--- src/rtl/alu_pipe.sv ---
// Registered ALU with valid/ready handshakes on both sides and a bit-serial
// shift-add multiplier (ctrl=7) that stalls the input side while it runs.
module alu_pipe #(
  parameter int WIDTH      = 18,
  parameter bit SIGNED_CMP = 1'b1,
  parameter bit MUL_EN     = 1'b1
) (
  input  logic             clk,
  input  logic             rst_n,
  input  logic             in_valid,
  output logic             in_ready,
  input  logic [WIDTH-1:0] datA,
  input  logic [WIDTH-1:0] datB,
  input  logic [2:0]       ctrl,
  output logic             out_valid,
  input  logic             out_ready,
  output logic [WIDTH-1:0] alu_out,
  output logic             N,
  output logic             Z,
  output logic             C,
  output logic             V,
  output logic             AgtB
);
  localparam int CW = $clog2(WIDTH + 1);

  typedef enum logic {IDLE, MUL} state_t;

  state_t             state_q, state_d;
  logic               valid_q, valid_d;
  logic [WIDTH-1:0]   res_q, res_d;
  logic               n_q, n_d, z_q, z_d, c_q, c_d, v_q, v_d, agtb_q, agtb_d;
  logic               mulAgtb_q, mulAgtb_d;
  logic [2*WIDTH-1:0] acc_q, acc_d, mcand_q, mcand_d;
  logic [WIDTH-1:0]   mplier_q, mplier_d;
  logic [CW-1:0]      cnt_q, cnt_d;

  logic               accept;
  logic [WIDTH:0]     sum, diff;
  logic [WIDTH-1:0]   opRes;
  logic               opC, opV, cmpIn;

  assign in_ready = rst_n & (state_q == IDLE) & (~valid_q | out_ready);
  assign accept   = in_valid & in_ready;
  assign sum      = {1'b0, datA} + {1'b0, datB};
  assign diff     = {1'b0, datA} - {1'b0, datB};
  assign cmpIn    = SIGNED_CMP ? ($signed(datA) > $signed(datB)) : (datA > datB);

  // Single-cycle operations; the default arm is ctrl=7 with the multiplier disabled.
  always_comb begin
    opRes = '0;
    opC   = 1'b0;
    opV   = 1'b0;
    case (ctrl)
      3'd0: opRes = datA;
      3'd1: opRes = datB;
      3'd2: opRes = ~datA;
      3'd3: begin
        opRes = sum[WIDTH-1:0];
        opC   = sum[WIDTH];
        opV   = (datA[WIDTH-1] == datB[WIDTH-1]) & (sum[WIDTH-1] != datA[WIDTH-1]);
      end
      3'd4: begin
        opRes = diff[WIDTH-1:0];
        opC   = diff[WIDTH];
        opV   = (datA[WIDTH-1] != datB[WIDTH-1]) & (diff[WIDTH-1] != datA[WIDTH-1]);
      end
      3'd5: opRes = datA | datB;
      3'd6: opRes = datA & datB;
      default: opV = 1'b1;
    endcase
  end

  always_comb begin
    state_d   = state_q;
    valid_d   = valid_q;
    res_d     = res_q;
    n_d       = n_q;
    z_d       = z_q;
    c_d       = c_q;
    v_d       = v_q;
    agtb_d    = agtb_q;
    mulAgtb_d = mulAgtb_q;
    acc_d     = acc_q;
    mcand_d   = mcand_q;
    mplier_d  = mplier_q;
    cnt_d     = cnt_q;

    if (valid_q && out_ready) valid_d = 1'b0;

    case (state_q)
      IDLE: begin
        if (accept) begin
          if (ctrl == 3'd7 && MUL_EN) begin
            state_d   = MUL;
            mulAgtb_d = cmpIn;
            acc_d     = '0;
            mcand_d   = {{WIDTH{1'b0}}, datA};
            mplier_d  = datB;
            cnt_d     = '0;
          end else begin
            valid_d = 1'b1;
            res_d   = opRes;
            n_d     = opRes[WIDTH-1];
            z_d     = (opRes == '0);
            c_d     = opC;
            v_d     = opV;
            agtb_d  = cmpIn;
          end
        end
      end
      MUL: begin
        // WIDTH partial-product steps, then one extra edge to publish the product.
        if (cnt_q == CW'(WIDTH)) begin
          state_d = IDLE;
          valid_d = 1'b1;
          res_d   = acc_q[WIDTH-1:0];
          n_d     = acc_q[WIDTH-1];
          z_d     = (acc_q[WIDTH-1:0] == '0);
          c_d     = 1'b0;
          v_d     = |acc_q[2*WIDTH-1:WIDTH];
          agtb_d  = mulAgtb_q;
        end else begin
          if (mplier_q[0]) acc_d = acc_q + mcand_q;
          mcand_d  = mcand_q << 1;
          mplier_d = mplier_q >> 1;
          cnt_d    = cnt_q + CW'(1);
        end
      end
      default: state_d = IDLE;
    endcase
  end

  always_ff @(posedge clk) begin
    if (!rst_n) begin
      state_q   <= IDLE;
      valid_q   <= 1'b0;
      res_q     <= '0;
      n_q       <= 1'b0;
      z_q       <= 1'b0;
      c_q       <= 1'b0;
      v_q       <= 1'b0;
      agtb_q    <= 1'b0;
      mulAgtb_q <= 1'b0;
      acc_q     <= '0;
      mcand_q   <= '0;
      mplier_q  <= '0;
      cnt_q     <= '0;
    end else begin
      state_q   <= state_d;
      valid_q   <= valid_d;
      res_q     <= res_d;
      n_q       <= n_d;
      z_q       <= z_d;
      c_q       <= c_d;
      v_q       <= v_d;
      agtb_q    <= agtb_d;
      mulAgtb_q <= mulAgtb_d;
      acc_q     <= acc_d;
      mcand_q   <= mcand_d;
      mplier_q  <= mplier_d;
      cnt_q     <= cnt_d;
    end
  end

  assign out_valid = valid_q;
  assign alu_out   = res_q;
  assign N         = n_q;
  assign Z         = z_q;
  assign C         = c_q;
  assign V         = v_q;
  assign AgtB      = agtb_q;

endmodule
--- config.mk ---
export PLATFORM = asap7
export DESIGN_NAME = alu_pipe
export DESIGN_NICKNAME = d
export VERILOG_FILES = /design/src/rtl/alu_pipe.sv
export SDC_FILE = /design/constraint.sdc
export NUM_CORES = 1
export LEC_CHECK = 0
export ABC_AREA = 1
export ABC_CLOCK_PERIOD_IN_PS = 330
export CAP_MARGIN = 30
export CORE_UTILIZATION = 40
export CORNER = BC
export CTS_BUF_LIST = BUFx16f_ASAP7_75t_R
export CTS_CLUSTER_DIAMETER = 15
export CTS_CLUSTER_SIZE = 14
export DETAILED_ROUTE_END_ITERATION = 16
export DONT_BUFFER_PORTS = 1
export HOLD_SLACK_MARGIN = 12.0
export PLACE_DENSITY = 0.59
export SYNTH_ARGS = -nofsm -noshare
export SYNTH_HDL_FRONTEND = slang
export SYNTH_SLANG_ARGS = --single-unit
--- constraint.sdc ---
# times in ps, capacitances in fF
create_clock -name clk -period 330 [get_ports clk]
set_clock_uncertainty 20 [all_clocks]
set_input_delay 49.5 -clock clk [delete_from_list [all_inputs] [get_ports clk]]
set_output_delay 49.5 -clock clk [all_outputs]
set_load 2 [all_outputs]
==> flow_metrics.py, run 1 <==
metrics = {
    "status": {
        "outcome": "completed",
    },
    "sta": {
        "worst_slew_pin_slew_ps": 202,
        "fmax_mhz": 3320,
        "max_slew_margin_pct": 36.8,
        "hold_violations": 0,
        "min_period_ps": 301,
        "finalSetupViolCount": 0,
        "setup_ws_ps": 28.8,
        "rsz0062_at_grt": "no",
        "period_share_pct": 91.3,
        "finalMaxSlewViolations": 0,
    },
    "cts": {
        "clockRootBuffer": "BUFx16f",
        "post_cts_resized": 0,
        "cts.path.max_buffers": 2,
        "cts_made_buffers": 17,
        "cts.clk_slew.worst_paths_ps": 9,
        "cts_num_sinks": 120,
        "cts_tree": "built",
        "clk_latency_ps": 49,
        "cts_max_level": 4,
    },
    "cells_and_area": {
        "diodes": 0,
        "drive_gt1_share_pct": 28.6,
        "nNetsFinal": 1697,
        "syn2layout_area_growth_pct": 8.26,
    },
    "setup_path": {
        "reg2reg_to": "acc_q[34]",
        "critical_path.max_fanout": 4,
        "crit_type": "reg -> reg",
        "arrival_ps": 315,
        "startpoint_type": "register",
        "rr_worst_depth": 16,
        "ff2ff_setup_slack_ps": 29,
        "setup.worst_path.end_class": "register",
        "reg2reg_from": "acc_q[20]",
        "cp_data_required_time_ps": 344,
    },
    "route": {
        "drc": 0,
        "drtIter0Drc": 174,
        "via_per_inst": 7.44,
        "routed_wl_mm": 4.38,
        "drt-pass1-iter-count": 4,
        "vias": 13500,
        "postRouteAntennaNets": 0,
        "routedWlPerCell_um": 2.42,
    },
    "floorplan": {
        "io_pins": 68,
        "die_h_um": 22.8,
        "rows": 76,
        "start_util_pct": 40.8,
        "die_x_um": 22.8,
        "core_area_um2": 427,
        "die_area_um2": 522,
    },
    "placed_design": {
        "gp_congestion": 0.587,
        "place_hpwl_mm": 3.35,
        "io_buffers": 0,
        "pre_cts_slack_ps": 3.66,
    },
    "run": {
        "maxCapViolCount": 0,
    },
    "global_route": {
        "grt_use_total_pct": 10.1,
        "grt_max_degree": 89,
        "first_global_vias": 12300,
        "grt_overflow": 0,
        "grt_first_pass_wirelength_mm": 6.65,
    },
    "logic_synthesis": {
        "syn_inst": 1589,
        "synthFlopType": "DFFHQNx1",
        "ys_ff_latch": 120,
        "async_flop_share_pct": 0,
        "synth_cell_types": 42,
        "syn_area_per_cell_um2": 0.109,
        "yosysWarnings": 1,
        "synthesis.area_um2": 174,
        "syn_nets": 1636,
        "ys_seq_area_share_pct": 20.1,
    },
    "power": {
        "leakage_nw": 123,
        "p_per_area_nw_per_um2": 9760,
        "total_power_mw": 1.84,
        "ir_worst_vdd_mv": 6.74,
    },
    "worst_hold_path": {
        "holdPathEnd": "V",
        "hp-class": "in -> reg",
        "worstHoldStart": "datB[17]",
        "min_path_cells": 4,
    },
}
[cells in the final DEF (no fill, tap or decap), types with 18 or more instances in the layout]
master / count
AND3x1: 20
OAI21x1: 85
INVx2: 20
AND2x2: 93
BUFx3: 48
AO22x1: 20
XOR2x2: 54
OA211x2: 37
AOI21x1: 141
NOR2x1: 193
NAND2x1: 182
DFFHQNx1: 119
AO21x1: 142
BUFx2: 63
OA21x2: 66
BUFx16f: 18
INVx1: 213
[layout make-up]
type	count	area [um^2]
inverters	226	10.2
clock inverters	13	0.787
fillers	2283	238
well taps	152	4.43
multi-input cells	1171	123
clock buffers	18	5.77
flip-flops and latches	120	35.0
repair buffers	114	9.23
[how the worst max path moves through the flow]
stage / endpoint / startpoint / slack, ps / depth (start not counted)
after floorplan: Z / datA[6] / -20 / 17
after CTS: acc_q[34] / acc_q[25] / 35 / 14
after detailed placement: Z / datB[4] / 4 / 17
final: acc_q[34] / acc_q[20] / 29 / 16
after global routing: acc_q[34] / acc_q[20] / 16 / 16
after global placement: Z / datB[4] / 8 / 17
[sequential cells by signal (all words and copies together) (netlist names)]
signal	flops
acc_q	36
V	1
cnt_q	5
mcand_q	36
state_q	1
mplier_q	18
out_valid	1
C	1
N	1
AgtB	1
alu_out	17
Z	1
mulAgtb_q	1
[metrics by stage]
step	cells	util (%)	TNS, ps	area, um^2	hold WS, ps
final	1814	44.1	0	188	13.8
after CTS	1814	44.1	0	188	12.1
after detailed placement	1720	41.5	0	177	25.0
after floorplan	1589	-	-23.4	174	20.7
after global placement	1720	41.5	0	177	24.4
after global routing	1814	44.1	0	188	12.1
[cells in the mapped netlist, drive strengths merged, types with 9 or more instances]
| cell | instances | area, um^2 |
|---|---|---|
| OA211 | 37 | 4.32 |
| NAND2 | 196 | 17.9 |
| AO22 | 20 | 2.62 |
| AND2 | 93 | 8.14 |
| AO21 | 142 | 12.4 |
| AND3 | 20 | 1.75 |
| DFFHQN | 120 | 35.0 |
| OR4 | 9 | 0.919 |
| OA21 | 66 | 6.74 |
| BUF | 72 | 6.07 |
| NOR2 | 203 | 18.2 |
| NAND3 | 15 | 2.54 |
| INV | 226 | 10.2 |
| XNOR2 | 13 | 2.08 |
| OAI21 | 85 | 9.91 |
| MAJ | 11 | 1.44 |
| AOI21 | 141 | 16.4 |
| OR2 | 17 | 1.49 |
| XOR2 | 54 | 8.66 |
[cells by family (layout without fill, tap and decap cells)]
| family | count (synthesis) | in the layout | share of synthesized area [%] |
|---|---|---|---|
| adder cells (fa/ha/maj) | 15 | 15 | 1.30 |
| buffers and inverters | 298 | 371 | 9.36 |
| AND/OR/NAND/NOR | 571 | 571 | 30.6 |
| AO/OA/AOI/OAI | 518 | 518 | 32.4 |
| flip-flops | 120 | 120 | 20.1 |
| XOR/XNOR | 67 | 67 | 6.18 |
[where the power goes]
part	leakage, nW	switching [mW]	internal [mW]	total [mW]
combinational	97.1	0.264	0.186	0.450
sequential	19.8	0.0123	0.573	0.586
clock	6.33	0.291	0.510	0.801
total	123	0.567	1.27	1.84
[routing by layer]
layer	share of wire [%]	wire [um]	track usage [%]
M7	0	0	0
M2	39	1730	22.6
M3	51	2250	21.8
M4	7.4	323	2.36
M5	1.8	80	1.75
M6	0	0	0
[critical path, cell delays in order (launching register included)]
cell      delay, ps
DFFHQNx1         46
NOR2x1           21
NOR2x2           17
NAND2x1          18
NOR2x1           11
INVx1            11
NOR2x1           12
INVx1            10
NOR2x1           11
OAI21x1           8
NAND2x1          13
AOI21x1          18
OAI21x1          18
AND2x2           21
OAI21x1           9
NAND2x1           8
AOI21x1           9
[repair_timing]
item / in CTS / in global routing
endpoints found under the setup margin: 0 / 0
hold endpoints to repair: 88 / 0
hold buffers: 63 / 0
setup buffers: 0 / 0
(Power assumes the default switching activity.)
==> run 2, diff against run 1 <==
--- a/config.mk
+++ b/config.mk
@@ -17,6 +17,7 @@
 export DONT_BUFFER_PORTS = 1
 export HOLD_SLACK_MARGIN = 12.0
 export PLACE_DENSITY = 0.59
+export REMOVE_ABC_BUFFERS = 1
 export SYNTH_ARGS = -nofsm -noshare
 export SYNTH_HDL_FRONTEND = slang
 export SYNTH_SLANG_ARGS = --single-unit
==> flow_metrics.py, run 2 (same netlist as run 1, synthesis figures left out) <==
metrics = {
    "setup_path": {
        "setup.worst_path.end_class": "register",
        "crit_type": "reg -> reg",
        "slowest_delay_ps": 46,
        "critPathMostFrequentCell": "NOR2x1",
        "slowest_stage": "DFFHQNx1",
        "cp_data_required_time_ps": 348,
        "crit_path_cell_trace": "NOR2x1 -> NOR2x2 -> NAND2x1 -> NOR2x1 -> INVx1 -> NOR2x1 -> INVx1 -> NOR2x1 -> OAI21x1 -> NAND2x1 -> AOI21x1 -> OAI21x1 -> AND2x2 -> OAI21x1 -> NAND2x1 -> AOI21x1",
        "critical_path.max_fanout": 4,
        "startpoint_type": "register",
        "arrival_ps": 320,
    },
    "route": {
        "routed_wl_mm": 4.30,
        "drtIter0Drc": 183,
        "drt-pass1-iter-count": 4,
        "via_per_inst": 7.32,
        "postRouteAntennaNets": 0,
        "routedWlPerCell_um": 2.35,
        "vias": 13400,
        "drc": 0,
    },
    "sta": {
        "hold_violations": 0,
        "setup_tns_ps": 0,
        "worst_slew_pin_slew_ps": 226,
        "period_share_pct": 91.5,
        "setup_ws_ps": 28.1,
        "max_slew_margin_pct": 29.3,
        "fmax_mhz": 3310,
        "rsz0062_at_grt": "no",
        "finalMaxSlewViolations": 0,
        "min_period_ps": 302,
        "finalSetupViolCount": 0,
    },
    "cts": {
        "cts.clk_slew.worst_paths_ps": 9,
        "cts_max_level": 4,
        "cts_tree": "built",
        "cts.path.max_buffers": 2,
        "cts_setup_buffers": 0,
        "cts_made_buffers": 17,
        "clk_latency_ps": 54,
        "post_cts_resized": 0,
        "clockRootBuffer": "BUFx16f",
        "cts_num_sinks": 120,
    },
    "cells_and_area": {
        "diodes": 0,
        "stdcell_count": 1831,
        "fillers": 2254,
        "largestRegisters": "acc_q: 36 flops, mcand_q: 36 flops, mplier_q: 18 flops",
        "fin_util_pct": 44.5,
        "layout_commonest_cell": "INVx1",
        "most-common-layout-cells": "INVx1, NOR2x1, NAND2x1, AO21x1, AOI21x1",
        "syn2layout_area_growth_pct": 9.16,
        "nNetsFinal": 1713,
        "drive_gt1_share_pct": 29.3,
    },
    "placed_design": {
        "place_hpwl_mm": 3.34,
        "io_buffers": 0,
        "dp_cells": 1730,
        "gp_congestion": 0.584,
        "pre_cts_slack_ps": 1.68,
    },
    "power": {
        "p_per_area_nw_per_um2": 9930,
        "ir_worst_vdd_mv": 5.16,
        "total_power_mw": 1.88,
        "leakage_nw": 125,
    },
    "floorplan": {
        "core_area_um2": 427,
        "start_util_pct": 40.8,
        "die_x_um": 22.8,
        "die_area_um2": 522,
        "rows": 76,
        "io_pins": 68,
        "die_h_um": 22.8,
    },
    "global_route": {
        "grt_use_total_pct": 10.0,
        "grt_first_pass_wirelength_mm": 6.60,
        "busiest_layer": "M3",
        "first_global_vias": 12400,
        "use_m4_pct": 2.85,
        "grt_max_degree": 88,
        "m3_usage_pct": 21.9,
        "grt_overflow": 0,
        "globalRoutem2Util_pct": 21.4,
    },
    "run": {
        "maxCapViolCount": 0,
    },
    "status": {
        "outcome": "completed",
    },
    "worst_hold_path": {
        "hp-class": "in -> reg",
    },
}
==> run 2: cell count changes in the layout (fill, tap and decap cells not counted), sizes merged <==
cell  previous run  this run
BUF            132       149
==> run 2: what timing repair did <==
item                       CTS  global route
hold endpoints to repair    89             0
hold buffers                69             0
setup endpoints to repair    0             0
==> run 2: power breakdown <==
group          leakage, nW  switching, mW  internal (mW)
combinational         98.0          0.265          0.190
clock                 6.80          0.303          0.542
sequential            19.8         0.0117          0.573
==> run 2: per-layer routing <==
| layer | vias up | part of all wire (%) | routed length, um |
|---|---|---|---|
| M1 | 5340 | - | - |
| M2 | 7419 | 38 | 1630 |
| M4 | 72 | 7.4 | 319 |
| M6 | 0 | 0 | 0 |
| M5 | 0 | 1.8 | 79 |
| M3 | 573 | 53 | 2270 |
| M7 | - | 0 | 0 |
==> run 2: cell type report <==
class                      count  area [um^2]  area share (%)
clock buffer                  19         6.09            3.21
inverter                     226         10.2            5.38
multi-input combinational   1171          123            64.6
clock inverter                13        0.919           0.484
sequential                   120         35.0            18.4
timing repair buffer         130         10.5            5.52
tap                          152         4.43            2.34
==> run 2: worst paths after layout <==
check	from	end	slack (ps)	depth (start not counted)
max	acc_q[20]	acc_q[34]	28	16
min	datB[7]	mplier_q[7]	16	3
max reg2reg	acc_q[20]	acc_q[34]	28	16
min reg2reg	alu_out[6]	alu_out[6]	23	1
==> run 2: through the flow <==
stage | cell area, um^2 | hold slack, ps
after global placement | 178 | 22.6
final | 190 | 15.8
after CTS | 190 | 12.1
after detailed placement | 178 | 21.9
after floorplan | 168 | 20.8
after global routing | 190 | 13.4
==> run 2: worst max-delay path, delay by kind of cell, from the launching register on <==
family,cells,cell delay (ps)
and+or+nand+nor,9,132
AOI/OAI and AO/OA,5,65
DFF,1,46
buffers and inverters,2,20
